**src/rtl/exception_ctrl.sv**
```systemverilog
// Exception/interrupt controller: captures cause and return PC, then issues
// one-cycle fetch redirects to the handler vector (take) or back to ERR (eret).
module exception_ctrl #(
  parameter int unsigned N    = 64,
  parameter logic [N-1:0] VBAR = 64'h0000_0000_0000_D800
) (
  input  logic         clk,
  input  logic         reset,
  input  logic         ExcInvOp_i,
  input  logic         ExcMemAbort_i,
  input  logic         ExtIRQ_i,
  input  logic         ERet_i,
  input  logic [N-1:0] ExcPC_i,
  output logic         EProc_F,
  output logic [N-1:0] EVAddr_F,
  output logic         Flush,
  output logic         ExcAck,
  output logic [N-1:0] ERR,
  output logic [3:0]   ESR,
  output logic         InHandler
);

  localparam logic [3:0] ESR_NONE  = 4'b0000;
  localparam logic [3:0] ESR_INVOP = 4'b0001;
  localparam logic [3:0] ESR_ABORT = 4'b0010;
  localparam logic [3:0] ESR_IRQ   = 4'b0011;
  localparam logic [3:0] ESR_DBL   = 4'b1111;

  typedef enum logic [1:0] {
    IDLE    = 2'd0,
    TAKE    = 2'd1,
    HANDLER = 2'd2,
    RETURN  = 2'd3
  } state_t;

  state_t         state, state_n;
  logic [N-1:0]   err_n;
  logic [3:0]     esr_n;
  logic           eproc_n;
  logic [N-1:0]   evaddr_n;
  logic           ack_n;
  logic           inhandler_n;

  // Handler entry address for a given syndrome; offsets wrap at N bits.
  function automatic logic [N-1:0] vec_addr(input logic [3:0] cause);
    logic [N-1:0] addr;
    case (cause)
      ESR_IRQ: addr = VBAR + N'(12'h080);
      ESR_DBL: addr = VBAR + N'(12'h100);
      default: addr = VBAR;
    endcase
    return addr;
  endfunction

  // Highest-priority pending cause seen from IDLE (abort > invop > irq).
  function automatic logic [3:0] pick_cause(input logic abort, input logic invop,
                                            input logic irq);
    logic [3:0] c;
    if (abort)      c = ESR_ABORT;
    else if (invop) c = ESR_INVOP;
    else if (irq)   c = ESR_IRQ;
    else            c = ESR_NONE;
    return c;
  endfunction

  // State register.
  always_ff @(posedge clk or posedge reset) begin
    if (reset) state <= IDLE;
    else       state <= state_n;
  end

  // Next state, next ERR/ESR and the Moore outputs of the next state.
  always_comb begin
    state_n = state;
    err_n   = ERR;
    esr_n   = ESR;
    unique case (state)
      IDLE: begin
        if (ExcMemAbort_i || ExcInvOp_i || ExtIRQ_i) begin
          err_n   = ExcPC_i;
          esr_n   = pick_cause(ExcMemAbort_i, ExcInvOp_i, ExtIRQ_i);
          state_n = TAKE;
        end
      end
      TAKE: state_n = HANDLER;
      HANDLER: begin
        // IRQs are masked here; a sync exception beats a simultaneous ERET.
        if (ExcMemAbort_i || ExcInvOp_i) begin
          esr_n   = ESR_DBL;
          state_n = TAKE;
        end else if (ERet_i) begin
          state_n = RETURN;
        end
      end
      RETURN: state_n = IDLE;
      default: state_n = IDLE;
    endcase

    eproc_n     = (state_n == TAKE) || (state_n == RETURN);
    inhandler_n = (state_n != IDLE);
    ack_n       = (state_n == TAKE) && (esr_n == ESR_IRQ);
    evaddr_n    = '0;
    if (state_n == TAKE)        evaddr_n = vec_addr(esr_n);
    else if (state_n == RETURN) evaddr_n = err_n;
  end

  // Registered outputs and saved exception context.
  always_ff @(posedge clk or posedge reset) begin
    if (reset) begin
      ERR       <= '0;
      ESR       <= ESR_NONE;
      EProc_F   <= 1'b0;
      EVAddr_F  <= '0;
      Flush     <= 1'b0;
      ExcAck    <= 1'b0;
      InHandler <= 1'b0;
    end else begin
      ERR       <= err_n;
      ESR       <= esr_n;
      EProc_F   <= eproc_n;
      EVAddr_F  <= evaddr_n;
      Flush     <= eproc_n;
      ExcAck    <= ack_n;
      InHandler <= inhandler_n;
    end
  end

endmodule
```
**config.mk**
```make
export PLATFORM = asap7
export DESIGN_NAME = exception_ctrl
export DESIGN_NICKNAME = d
export VERILOG_FILES = /design/src/rtl/exception_ctrl.sv
export SDC_FILE = /design/constraint.sdc
export NUM_CORES = 1
export LEC_CHECK = 0
export BUFFER_PORTS_ARGS = -buffer_cell BUFx2_ASAP7_75t_R
export CELL_PAD_IN_SITES_DETAIL_PLACEMENT = 0
export CELL_PAD_IN_SITES_GLOBAL_PLACEMENT = 1
export CORE_MARGIN = 1.5
export CORE_UTILIZATION = 41
export CORNER = BC
export CTS_CLUSTER_SIZE = 25
export DETAILED_ROUTE_END_ITERATION = 6
export PLACE_DENSITY = 0.81
export RECOVER_POWER = 25
export SYNTH_ARGS = -nofsm -noshare
export SYNTH_HDL_FRONTEND = slang
export SYNTH_SLANG_ARGS = --single-unit
```
**constraint.sdc**
```tcl
# times in ps, capacitances in fF
create_clock -name clk -period 389 [get_ports clk]
set_clock_uncertainty 20 [all_clocks]
set_input_delay 58.35 -clock clk [delete_from_list [all_inputs] [get_ports clk]]
set_output_delay 58.35 -clock clk [all_outputs]
set_load 5 [all_outputs]
```
# [After elaboration in Yosys (flattened, before gate mapping)]
# Index checks and enable logic that the tools add are counted.
[classes] eq_ne=7 n_reduce_logical=6 n_mux=15
[op_table] op="$mux 64" n=4
[op_table] op="$pmux 9 s2" n=1
[op_table] op="$mux 2" n=6
[op_table] op="$mux 4" n=2
[op_table] op="$pmux 2 s4" n=1
[op_table] op="$pmux 4 s2" n=1
[op_table] op="$eq 2x2->1 const B" n=3
[op_table] op="$eq 2x1->1 const B" n=2
[op_table] op="$eq 4x2->1 const B" n=1
[op_table] op="$eq 4x4->1 const B" n=1
[op_table] op="$logic_or 1x1->1" n=3
[op_table] op="$logic_not 2->1" n=1
[op_table] op="$reduce_bool 2->1" n=1
[op_table] op="$logic_and 1x1->1" n=1
[word_totals] reg_bits=137 wordCells=35

# [Longest topological paths before layout]
# Gate-level depths: netlist of the first run.
[logic_depth] depth_word=8 depth_mapped=7 depth_no_buf=4

# [Least setup slack after synthesis of the first run]
# No wires, ideal clock.
[synth_timing] path_kind="input-to-reg" startpoint="input port ExcMemAbort_i" endpoint="register EVAddr_F[37]" arrival_ps=166.1 path_buffers=1 path_slack_ps=188.3 path_stages=5 setup_ps=14.6 cell_sequence="OR3x2 > NAND2x2 > BUFx2 > AO21x2 > AND2x4"
[synth_via] word_cells_on_any_way=11 classes_between="eq/ne: 2; mux: 7; reduce/logical: 2"
[synth_lines] element="start: declaration" line="10" source="input logic ExcMemAbort_i,"
[synth_lines] element="$logic_or 1x1->1 (2 in a row)" line="79" source="if (ExcMemAbort_i || ExcInvOp_i || ExtIRQ_i) begin"
[synth_lines] element="$mux 64" line="79"
[synth_lines] element="$mux 64" line="77" source="unique case (state)"
[synth_lines] element="named net err_n[37]" line="37" source="logic [N-1:0] err_n;"
[synth_lines] element="$mux 64" line="104" source="else if (state_n == RETURN) evaddr_n = err_n;"
[synth_lines] element="$mux 64" line="103" source="if (state_n == TAKE) evaddr_n = vec_addr(esr_n);"
[synth_lines] element="named net evaddr_n[37]" line="40" source="logic [N-1:0] evaddr_n;"
[synth_lines] element="end signal: assignment" line="121" source="EVAddr_F <= evaddr_n;"
[synth_lines] element="end: declaration" line="15" source="output logic [N-1:0] EVAddr_F,"
# The timed path passes the listed nets, and every way through them passes these cells.

# [Final worst setup path of the first run]
[layout_timing] startpoint="register state[1]" endpoint="register EVAddr_F[46]"
[layout_via] elab_chain_cells=6 word_cells_on_any_way=13 classes_between="eq/ne: 5; mux: 7; reduce/logical: 1"
[layout_rtl] element="start: declaration" line="36" source="state_t state, state_n;"
[layout_rtl] element="start signal: assignment" line="69" source="else state <= state_n;"
[layout_rtl] element="$mux 2" line="91" source="end else if (ERet_i) begin"
[layout_rtl] element="$mux 2" line="88" source="if (ExcMemAbort_i || ExcInvOp_i) begin"
[layout_rtl] element="$pmux 2 s4" line="77"
[layout_rtl] element="$eq 2x2->1" line="104"
[layout_rtl] element="$mux 64" line="104"
[layout_rtl] element="$mux 64 (*)" line="103"
[layout_rtl] element="named net evaddr_n[46]" line="40"
# Mark *: on every way through the listed nets, which the timed path passes. The rest lies on a longest branch.

==> qor.yml, run 1 <==
cp-start-kind: "flop"
crit_required_ps: 414
start_util_pct: 42.0
yosys_warnings: 1
finalSetupViolCount: 0
clkSinkCount: 136
hpwl_um: 1390
finalWorstPathRequiredPeriod_ps: 272
maxCapViolCount: 0
place.gp.congestion: 0.542
io-pin-count: 206
setup_tns_ps: 0
port_buffers: 205
power.total_mw: 2.36
cts_buffers: 17
drt_iter0_drc: 107
root_buffer: "BUFx4"
core_um2: 201
cellLeakagePower_nw: 54.4
route.detailed.drc: 0
arrival_ps: 297
die_w_um: 17.3
setup.worst_path.class: "reg -> reg"
post_cts_resize_count: 0
overflow: 0
synth_seq_area_share_pct: 61.1
irDropWorstVdd_mv: 5.94
grt_pass1_vias: 5492
fp.dieH_um: 17.3
avgSynthCellArea_um2: 0.161
routed_wl_um: 1920
rsz0062_at_grt: "no"
status: "completed"
nets: 1000
drv_slew: 0
vias: 5946
powerDensity_nw_per_um2: 20400
path_clk_slew_ps: 11
synth_seq_cells: 136
cts_tree: "done"
first_pass_iters: 3
path_max_fanout: 28
grt_max_degree: 67
die_area_um2: 301
grt_pass1_wl_um: 2930
h-tree-depth: 4
ys_types: 23
min-delay-path-class: "in -> reg"
worst_slack_ps: 117
grt_util_all_layers_pct: 7.74
fmax_mhz: 3680
diodes: 0
cts_buffer_depth: 2
maxSlewHeadroom_pct: 34.3
fill_cells: 1084
hold_viol: 0
drive_gt1_share_pct: 46.6
synth.cell_area_um2: 84.3
clock_latency_ps: 61
ant_nets: 0
placement_rows: 52
avgRoutedWirePerCell_um: 1.84
worstSetupEndpointType: "flop"
placed_cell_area_um2: 106
synthToLayoutAreaGrowth_pct: 36.7
stdcell_area_um2: 115
worst_pin_slew_ps: 210
preCtsSetupSlack_ps: 122
routed_via_density: 5.68
period_share_pct: 69.9
synthCells: 525
synth_stat cells, drive strengths merged:
master,number,area (um2)
DFFASRHQN,136,51.6
OR2,1,0.0875
NAND2,2,0.233
OA21,4,0.408
OR3,3,0.277
INV,141,6.17
AO21,67,6.69
AOI22,1,0.146
AOI21,8,0.933
AND2,62,8.05
BUF,30,3.59
NOR2,2,0.175
OA22,1,0.146
TIEHI,1,0.0437
AO32,2,0.233
AND3,64,5.60
cells in the final DEF, fill, tap and decap left out:
master	synthesis	routed
AO21x2	57	57
INVx1	141	141
INVx4	0	3
BUFx4	0	1
BUFx8	0	1
OR2x2	1	1
NOR2x1	2	2
AO32x1	2	2
INVx3	0	5
AND2x4	45	45
OR3x2	1	1
OA22x2	1	1
BUFx6f	0	2
BUFx12	0	2
NAND2x2	1	1
AOI22x1	1	1
OR3x1	2	2
TIEHIx1	1	136
AND3x1	64	64
DFFASRHQNx1	136	136
AND2x2	17	17
INVx5	0	2
AOI21x1	8	8
BUFx10	0	16
AO21x1	10	10
BUFx2	12	276
OA21x2	4	4
BUFx3	9	4
NAND2x1	1	1
final cells by class:
class,count,area (um2),area share [%]
Tap cell,104,3.03,2.63
Tie cell,136,5.95,5.16
Timing Repair Buffer,281,20.7,17.9
Clock buffer,21,4.08,3.54
Multi-Input combinational cell,217,23.0,19.9
Clock inverter,10,0.831,0.721
Inverter,141,6.17,5.35
Sequential cell,136,51.6,44.7
report_power, final:
group,internal [mW],switching [mW]
clock,0.306,0.218
combinational,0.437,0.680
sequential,0.653,0.0622
path summary, 6_finish.rpt:
check                                    from                endpoint  slack [ps]  depth (start not counted)
max                        state[1]$_DFF_PP0_  EVAddr_F[46]$_DFF_PP0_         117                          5
min                                  ExtIRQ_i        ExcAck$_DFF_PP0_           5                          3
max reg2reg                state[1]$_DFF_PP0_  EVAddr_F[46]$_DFF_PP0_         117                          5
min reg2reg                 ERR[11]$_DFF_PP0_  EVAddr_F[11]$_DFF_PP0_          20                          1
max in group asynchronous               reset  EVAddr_F[18]$_DFF_PP0_         138                          5
min in group asynchronous               reset       ERR[45]$_DFF_PP0_          51                          4
per-stage QoR:
stage	hold WS, ps	util (%)	std cells
floorplan	18.1	-	660
finish	4.71	57.4	1046
global route	0.496	57.4	1046
global placement	19.2	52.6	947
detailed placement	19.3	52.6	947
CTS	0.521	57.4	1043
worst max-delay path, cell delays in order, from the launching register on:
cell and delay (ps):
DFFASRHQNx1 64, INVx1 24, AND3x1 25, AND2x2 53, BUFx6f 33, AND2x4 18
cells by family (layout without fill, tap and decap cells):
family	Yosys count	count (layout)	share of synthesized area, %
AO/OA/AOI/OAI	83	83	10.1
buffers and inverters	171	453	11.6
flip-flops	136	136	61.1
other	1	136	0.0519
AND/OR/NAND/NOR	134	134	17.1
registers in the layout (all words and copies together) (netlist names):
register and cells:
ERR 64, ESR 4, EVAddr_F 64, ExcAck 1, InHandler 1, state 2
timing repair:
item | 4_1_cts | 5_1_grt
endpoints found under the hold margin | 96 | 3
setup buffers | 0 | 0
hold buffers | 65 | 3
layer usage:
metal	wire length, um	track usage [%]	up-vias	share of wire, %
M3	972	15.8	373	51
M4	169	2.87	137	8.8
M7	0	0	-	0
M1	-	-	2243	-
M5	119	3.41	0	6.2
M2	661	15.9	3193	34
M6	0	0	0	0
(Power assumes the default switching activity.)
==> run 2, diff against run 1 <==
--- a/config.mk
+++ b/config.mk
@@ -5,6 +5,7 @@
 export SDC_FILE = /design/constraint.sdc
 export NUM_CORES = 1
 export LEC_CHECK = 0
+export ABC_AREA = 1
 export BUFFER_PORTS_ARGS = -buffer_cell BUFx2_ASAP7_75t_R
 export CELL_PAD_IN_SITES_DETAIL_PLACEMENT = 0
 export CELL_PAD_IN_SITES_GLOBAL_PLACEMENT = 1
@@ -13,7 +14,7 @@
 export CORNER = BC
 export CTS_CLUSTER_SIZE = 25
 export DETAILED_ROUTE_END_ITERATION = 6
-export PLACE_DENSITY = 0.81
+export PLACE_DENSITY = 0.82
 export RECOVER_POWER = 25
 export SYNTH_ARGS = -nofsm -noshare
 export SYNTH_HDL_FRONTEND = slang
==> constraint.sdc (replaced) <==
# times in ps, capacitances in fF
create_clock -name clk -period 270 [get_ports clk]
set_clock_uncertainty 20 [all_clocks]
set_input_delay 40.5 -clock clk [delete_from_list [all_inputs] [get_ports clk]]
set_output_delay 40.5 -clock clk [all_outputs]
set_load 5 [all_outputs]
==> run 2 against run 1 <==
Against the previous run: the flow now finishes with violations (capacitance limit); largest power group unchanged; non-clock buffer count grew 72; synthesized area up 4.2%; register-to-register slack worse by 81 ps; count of clock-buffer cells in the layout did not move.
==> qor.yml, run 2 <==
status: "finished, violations left"
violations: "capacitance limit"
synth_seq_area_share_pct: 58.7
m3_wirelength_um: 919
setup.worst_path.class: "in -> async"
place.gp.congestion: 0.545
root_buffer: "BUFx4"
synth_seq_cells: 136
grt_util_all_layers_pct: 7.98
netlist_top_cells_count: "INVx1 (217), DFFASRHQNx1 (136), NAND2x1 (129)"
h-tree-depth: 4
fmax_mhz: 4140
hold_viol: 0
clockPowerShare_pct: 21.3
clock_latency_ps: 62
power.switching_mw: 1.60
synth-main-ff-cell: "DFFASRHQNx1"
wl_m2_um: 731
fp.dieH_um: 17.6
cts_buffers: 17
irDropWorstVdd_mv: 9.30
first_pass_iters: 2
routed_wl_um: 1980
p_int_mw: 2.17
path_max_fanout: 51
rsz0062_at_grt: "no"
maxCapViolCount: 1
die_w_um: 17.6
pwr-share-seq_pct: 30.6
reg.largest.list: "ERR x64, EVAddr_F x64, ESR x4"
wl_m4_um: 224
ys_async_sr_fraction_pct: 100
synthMostInstantiatedCell: "INVx1"
drive_gt1_share_pct: 39.1
start_util_pct: 42.1
placement_rows: 53
min-delay-path-class: "in -> reg"
diodes: 0
synthTopCellsByArea: "DFFASRHQNx1 (59%), NAND2x1 (13%), INVx1 (11%)"
fill_cells: 1187
grt_pass1_vias: 6453
swShare_pct: 42.4
route.detailed.drc: 0
crit_required_ps: 325
die_area_um2: 311
core_um2: 209
drv_slew: 0
whs_ps: 2.96
cellLeakagePower_nw: 63.6
synth.cell_area_um2: 87.9
maxSlewHeadroom_pct: 1.13
drt_iter0_drc: 130
synth_top_area_share_pct: 58.7
worst_pin_slew_ps: 316
path_clk_slew_ps: 11
synth_top_cell_by_area: "DFFASRHQNx1"
worstSetupEndpointType: "asynchronous set/reset pin"
powerDensity_nw_per_um2: 29800
synthToLayoutAreaGrowth_pct: 44.0
vias: 6710
cts_setup_buffers: 0
cts_tree: "done"
final_common_cell: "BUFx2"
overflow: 0
io-pin-count: 206
clkSinkCount: 136
final_cell_mix: "BUFx2 (345), INVx1 (217), DFFASRHQNx1 (136), TIEHIx1 (136), NAND2x1 (129)"
cts_buffer_depth: 2
yosys_warnings: 1
period_share_pct: 89.5
grt_max_degree: 71
nets: 1211
pwr-share-comb_pct: 48.1
cp-start-kind: "input pin"
avgRoutedWirePerCell_um: 1.57
avgSynthCellArea_um2: 0.134
routed_via_density: 5.33
port_buffers: 205
arrival_ps: 297
synthCells: 656
hpwl_um: 1430
ant_nets: 0
grt_pass1_wl_um: 3130
finalWorstPathRequiredPeriod_ps: 242
setup_tns_ps: 0
ys_types: 17
finalSetupViolCount: 0
## run 2: changes by cell type after synthesis, sizes merged, moves of 2 or more
| cell | delta |
|---|---|
| AO21 | -62 |
| OAI21 | +8 |
| NAND2 | +127 |
| AND3 | -6 |
| OR3 | -3 |
| NOR2 | +2 |
| BUF | -8 |
| AO32 | -2 |
| NOR3 | +2 |
| INV | +77 |
## run 2: path summary, 6_finish.rpt
path                                     from                     end  slack, ps  depth (start not counted)
max                                     reset  EVAddr_F[41]$_DFF_PP0_         28                          5
min                             ExcMemAbort_i        ExcAck$_DFF_PP0_          3                          6
max reg2reg                state[0]$_DFF_PP0_        ERR[7]$_DFF_PP0_         36                          6
min reg2reg                 ERR[29]$_DFF_PP0_  EVAddr_F[29]$_DFF_PP0_         26                          2
max in group clk           state[0]$_DFF_PP0_        ERR[7]$_DFF_PP0_         36                          6
min in group asynchronous               reset  EVAddr_F[18]$_DFF_PP0_         59                          4
## run 2: final cells by class
type	instances	area [um2]	area share, %
flip-flops and latches	136	51.6	40.7
repair buffers	353	26.0	20.6
multi-input cells	279	25.0	19.8
inverters	218	9.55	7.55
tie cells	136	5.95	4.70
clock buffers	21	4.30	3.40
well taps	106	3.09	2.44
clock inverters	11	1.01	0.795
## run 2: timing repair
action,4_1_cts,5_1_grt
resized for setup,0,0
hold buffers,136,0
hold endpoints to repair,176,0
## run 2: cells by family after synthesis
kind of cell / count (synthesis) / synth area share, %
and+or+nand+nor: 256 / 25.7
buffers and inverters: 240 / 12.8
DFF: 136 / 58.7
other: 1 / 0.0498
AOI/OAI and AO/OA: 23 / 2.84
## run 2: worst max-delay path, stage by stage
cell,delay [ps]
BUFx2,11
BUFx2,12
BUFx2,12
INVx1,122
BUFx2,78
## run 2: metal layers
layer	up-vias	part of all wire [%]	track usage, %
M1	2657	-	-
M2	3531	37	17.5
M3	406	46	15.5
M4	116	11	3.73
M5	0	5.4	2.62
M6	0	0	0
M7	-	0	0
## run 2: power groups by stage
| stage | clock [mW] | sequential, mW | combinational [mW] |
|---|---|---|---|
| after floorplan | 0 | 1.15 | 1.37 |
| after global placement | 0 | 1.17 | 1.77 |
| after detailed placement | 0 | 1.17 | 1.78 |
| after CTS | 0.815 | 1.16 | 1.83 |
| after global routing | 0.840 | 1.17 | 1.90 |
| final | 0.803 | 1.16 | 1.81 |
## run 2: metrics by stage
| step | util (%) | setup slack (ps) | std cells | total power, mW | cell area [um2] |
|---|---|---|---|---|---|
| floorplan | - | 60.5 | 791 | 2.52 | 93.8 |
| global placement | 53.4 | 37.3 | 1092 | 2.94 | 111 |
| detailed placement | 53.4 | 33.9 | 1092 | 2.95 | 111 |
| CTS | 60.7 | 38.8 | 1260 | 3.80 | 127 |
| global route | 60.6 | 12.9 | 1260 | 3.91 | 127 |
| finish | 60.6 | 28.3 | 1260 | 3.77 | 127 |
==> run 3, diff against run 2 <==
--- a/config.mk
+++ b/config.mk
@@ -10,11 +10,13 @@
 export CELL_PAD_IN_SITES_DETAIL_PLACEMENT = 0
 export CELL_PAD_IN_SITES_GLOBAL_PLACEMENT = 1
 export CORE_MARGIN = 1.5
-export CORE_UTILIZATION = 41
+export CORE_UTILIZATION = 42
 export CORNER = BC
+export CTS_BUF_LIST = BUFx2_ASAP7_75t_R BUFx4_ASAP7_75t_R BUFx8_ASAP7_75t_R
 export CTS_CLUSTER_SIZE = 25
 export DETAILED_ROUTE_END_ITERATION = 6
-export PLACE_DENSITY = 0.82
+export GPL_TIMING_DRIVEN = 0
+export PLACE_DENSITY = 0.84
 export RECOVER_POWER = 25
 export SYNTH_ARGS = -nofsm -noshare
 export SYNTH_HDL_FRONTEND = slang
==> run 3 against run 2 <==
Against the previous run: the run now ends clean; sequential power is essentially flat; critical path depth grew 1; power shrank 4.5%; via count shrank 1.6%; register-to-register slack lost 9 ps; first-iteration DRC count shrank 36%; count of clock-buffer cells in the layout is the same; worst setup slack lost 1.8 ps; fmax shrank 0.73%; critical path type is now reg -> reg; critical endpoint is now EVAddr_F[22]$_DFF_PP0_.
==> qor.yml, run 3 (synthesis gave the netlist of run 2 again) <==
multi_input_area_um2: 25.0
port_buffers: 205
setup_tns_ps: 0
routed_via_density: 5.19
grtUsagem3_pct: 16.2
hold_viol: 0
dp.cells: 1104
fill_cells: 1163
start_util_pct: 42.6
post_cts_resize_count: 0
setup.worst_path.class: "reg -> reg"
rsz0062_at_grt: "no"
cts_buffers: 17
finalWorstPathRequiredPeriod_ps: 243
min-delay-path-class: "in -> reg"
finalSetupViolCount: 0
reg2reg_slack_ps: 27
worstSetupEndpointType: "flop"
diodes: 0
first_pass_iters: 4
fmax_mhz: 4110
maxCapViolCount: 0
avgRoutedWirePerCell_um: 1.53
reg.largest.list: "ERR x64, EVAddr_F x64, ESR x4"
placement_rows: 53
period_share_pct: 90.2
synthToLayoutAreaGrowth_pct: 43.7
ff_latch_area_um2: 51.6
gr-usage-m4_pct: 4.07
ant_nets: 0
clock_latency_ps: 58
overflow: 0
drv_slew: 0
stdcell_area_um2: 126
drt_iter0_drc: 83
path_max_fanout: 10
root_buffer: "BUFx4"
grt_max_degree: 53
clkSinkCount: 136
crit_required_ps: 291
die_area_um2: 305
final_common_cell: "BUFx2"
status: "completed"
cts_setup_buffers: 0
gr-usage-m2_pct: 16.0
nets: 1223
drive_gt1_share_pct: 39.7
fp.dieH_um: 17.5
grt_pass1_wl_um: 3080
cellLeakagePower_nw: 62.8
core_um2: 206
hpwl_um: 1430
fin_util_pct: 61.2
io-pin-count: 206
irDropWorstVdd_mv: 7.39
route.detailed.drc: 0
cts_tree: "done"
grt.busiest_layer: "M3"
routed_wl_um: 1950
grt_util_all_layers_pct: 7.96
h-tree-depth: 4
path_clk_slew_ps: 12
placed_cell_area_um2: 112
stdcell_count: 1272
grt_pass1_vias: 6444
cts_buffer_depth: 2
die_w_um: 17.5
final_cell_mix: "BUFx2 (360), INVx1 (217), DFFASRHQNx1 (136), TIEHIx1 (136), NAND2x1 (129)"
cp-start-kind: "flop"
worst_pin_slew_ps: 224
powerDensity_nw_per_um2: 28500
place.gp.congestion: 0.536
cts_hold_buf: 136
vias: 6601
maxSlewHeadroom_pct: 29.9
arrival_ps: 265
-- run 3: critical path: stages, from the launching register on --
cell and delay [ps]:
DFFASRHQNx1 53, NAND2x1 27, AOI21x1 38, INVx2 23
BUFx3 29, NAND2x1 15, AND3x1 19
-- run 3: final cells by class --
class	instances	area share, %
inverters	218	7.56
clock buffers	21	2.61
multi-input cells	279	19.8
tie cells	136	4.71
repair buffers	343	20.0
flip-flops and latches	136	40.8
clock inverters	11	0.704
well taps	106	2.45
plain buffers	22	1.34
-- run 3: power breakdown --
group,switching (mW),internal [mW]
registers,0.151,1.00
logic,1.12,0.704
clock network,0.301,0.330
-- run 3: per-layer routing --
metal	part of all wire [%]	wire [um]
M7	0	0
M6	0	0
M5	4.8	94
M4	11	218
M3	48	938
M2	36	693
-- run 3: path summary, 6_finish.rpt --
kind / to / start / depth (start not counted)
max in group asynchronous: EVAddr_F[59]$_DFF_PP0_ / reset / 6
max: EVAddr_F[22]$_DFF_PP0_ / state[0]$_DFF_PP0_ / 6
max reg2reg: EVAddr_F[22]$_DFF_PP0_ / state[0]$_DFF_PP0_ / 6
min: ExcAck$_DFF_PP0_ / ExcMemAbort_i / 6
min in group asynchronous: EVAddr_F[34]$_DFF_PP0_ / reset / 4
min reg2reg: EVAddr_F[57]$_DFF_PP0_ / ERR[57]$_DFF_PP0_ / 2
-- run 3: through the flow --
stage | total power [mW] | hold slack [ps] | worst slack [ps]
3_3_place_gp | 2.95 | 28.8 | 29.4
4_1_cts | 3.63 | 2.56 | 25.9
2_1_floorplan | 2.52 | 23.4 | 60.5
5_1_grt | 3.74 | 4.69 | 16.4
6_report | 3.61 | 5.24 | 26.5
3_5_place_dp | 2.95 | 28.7 | 28.7
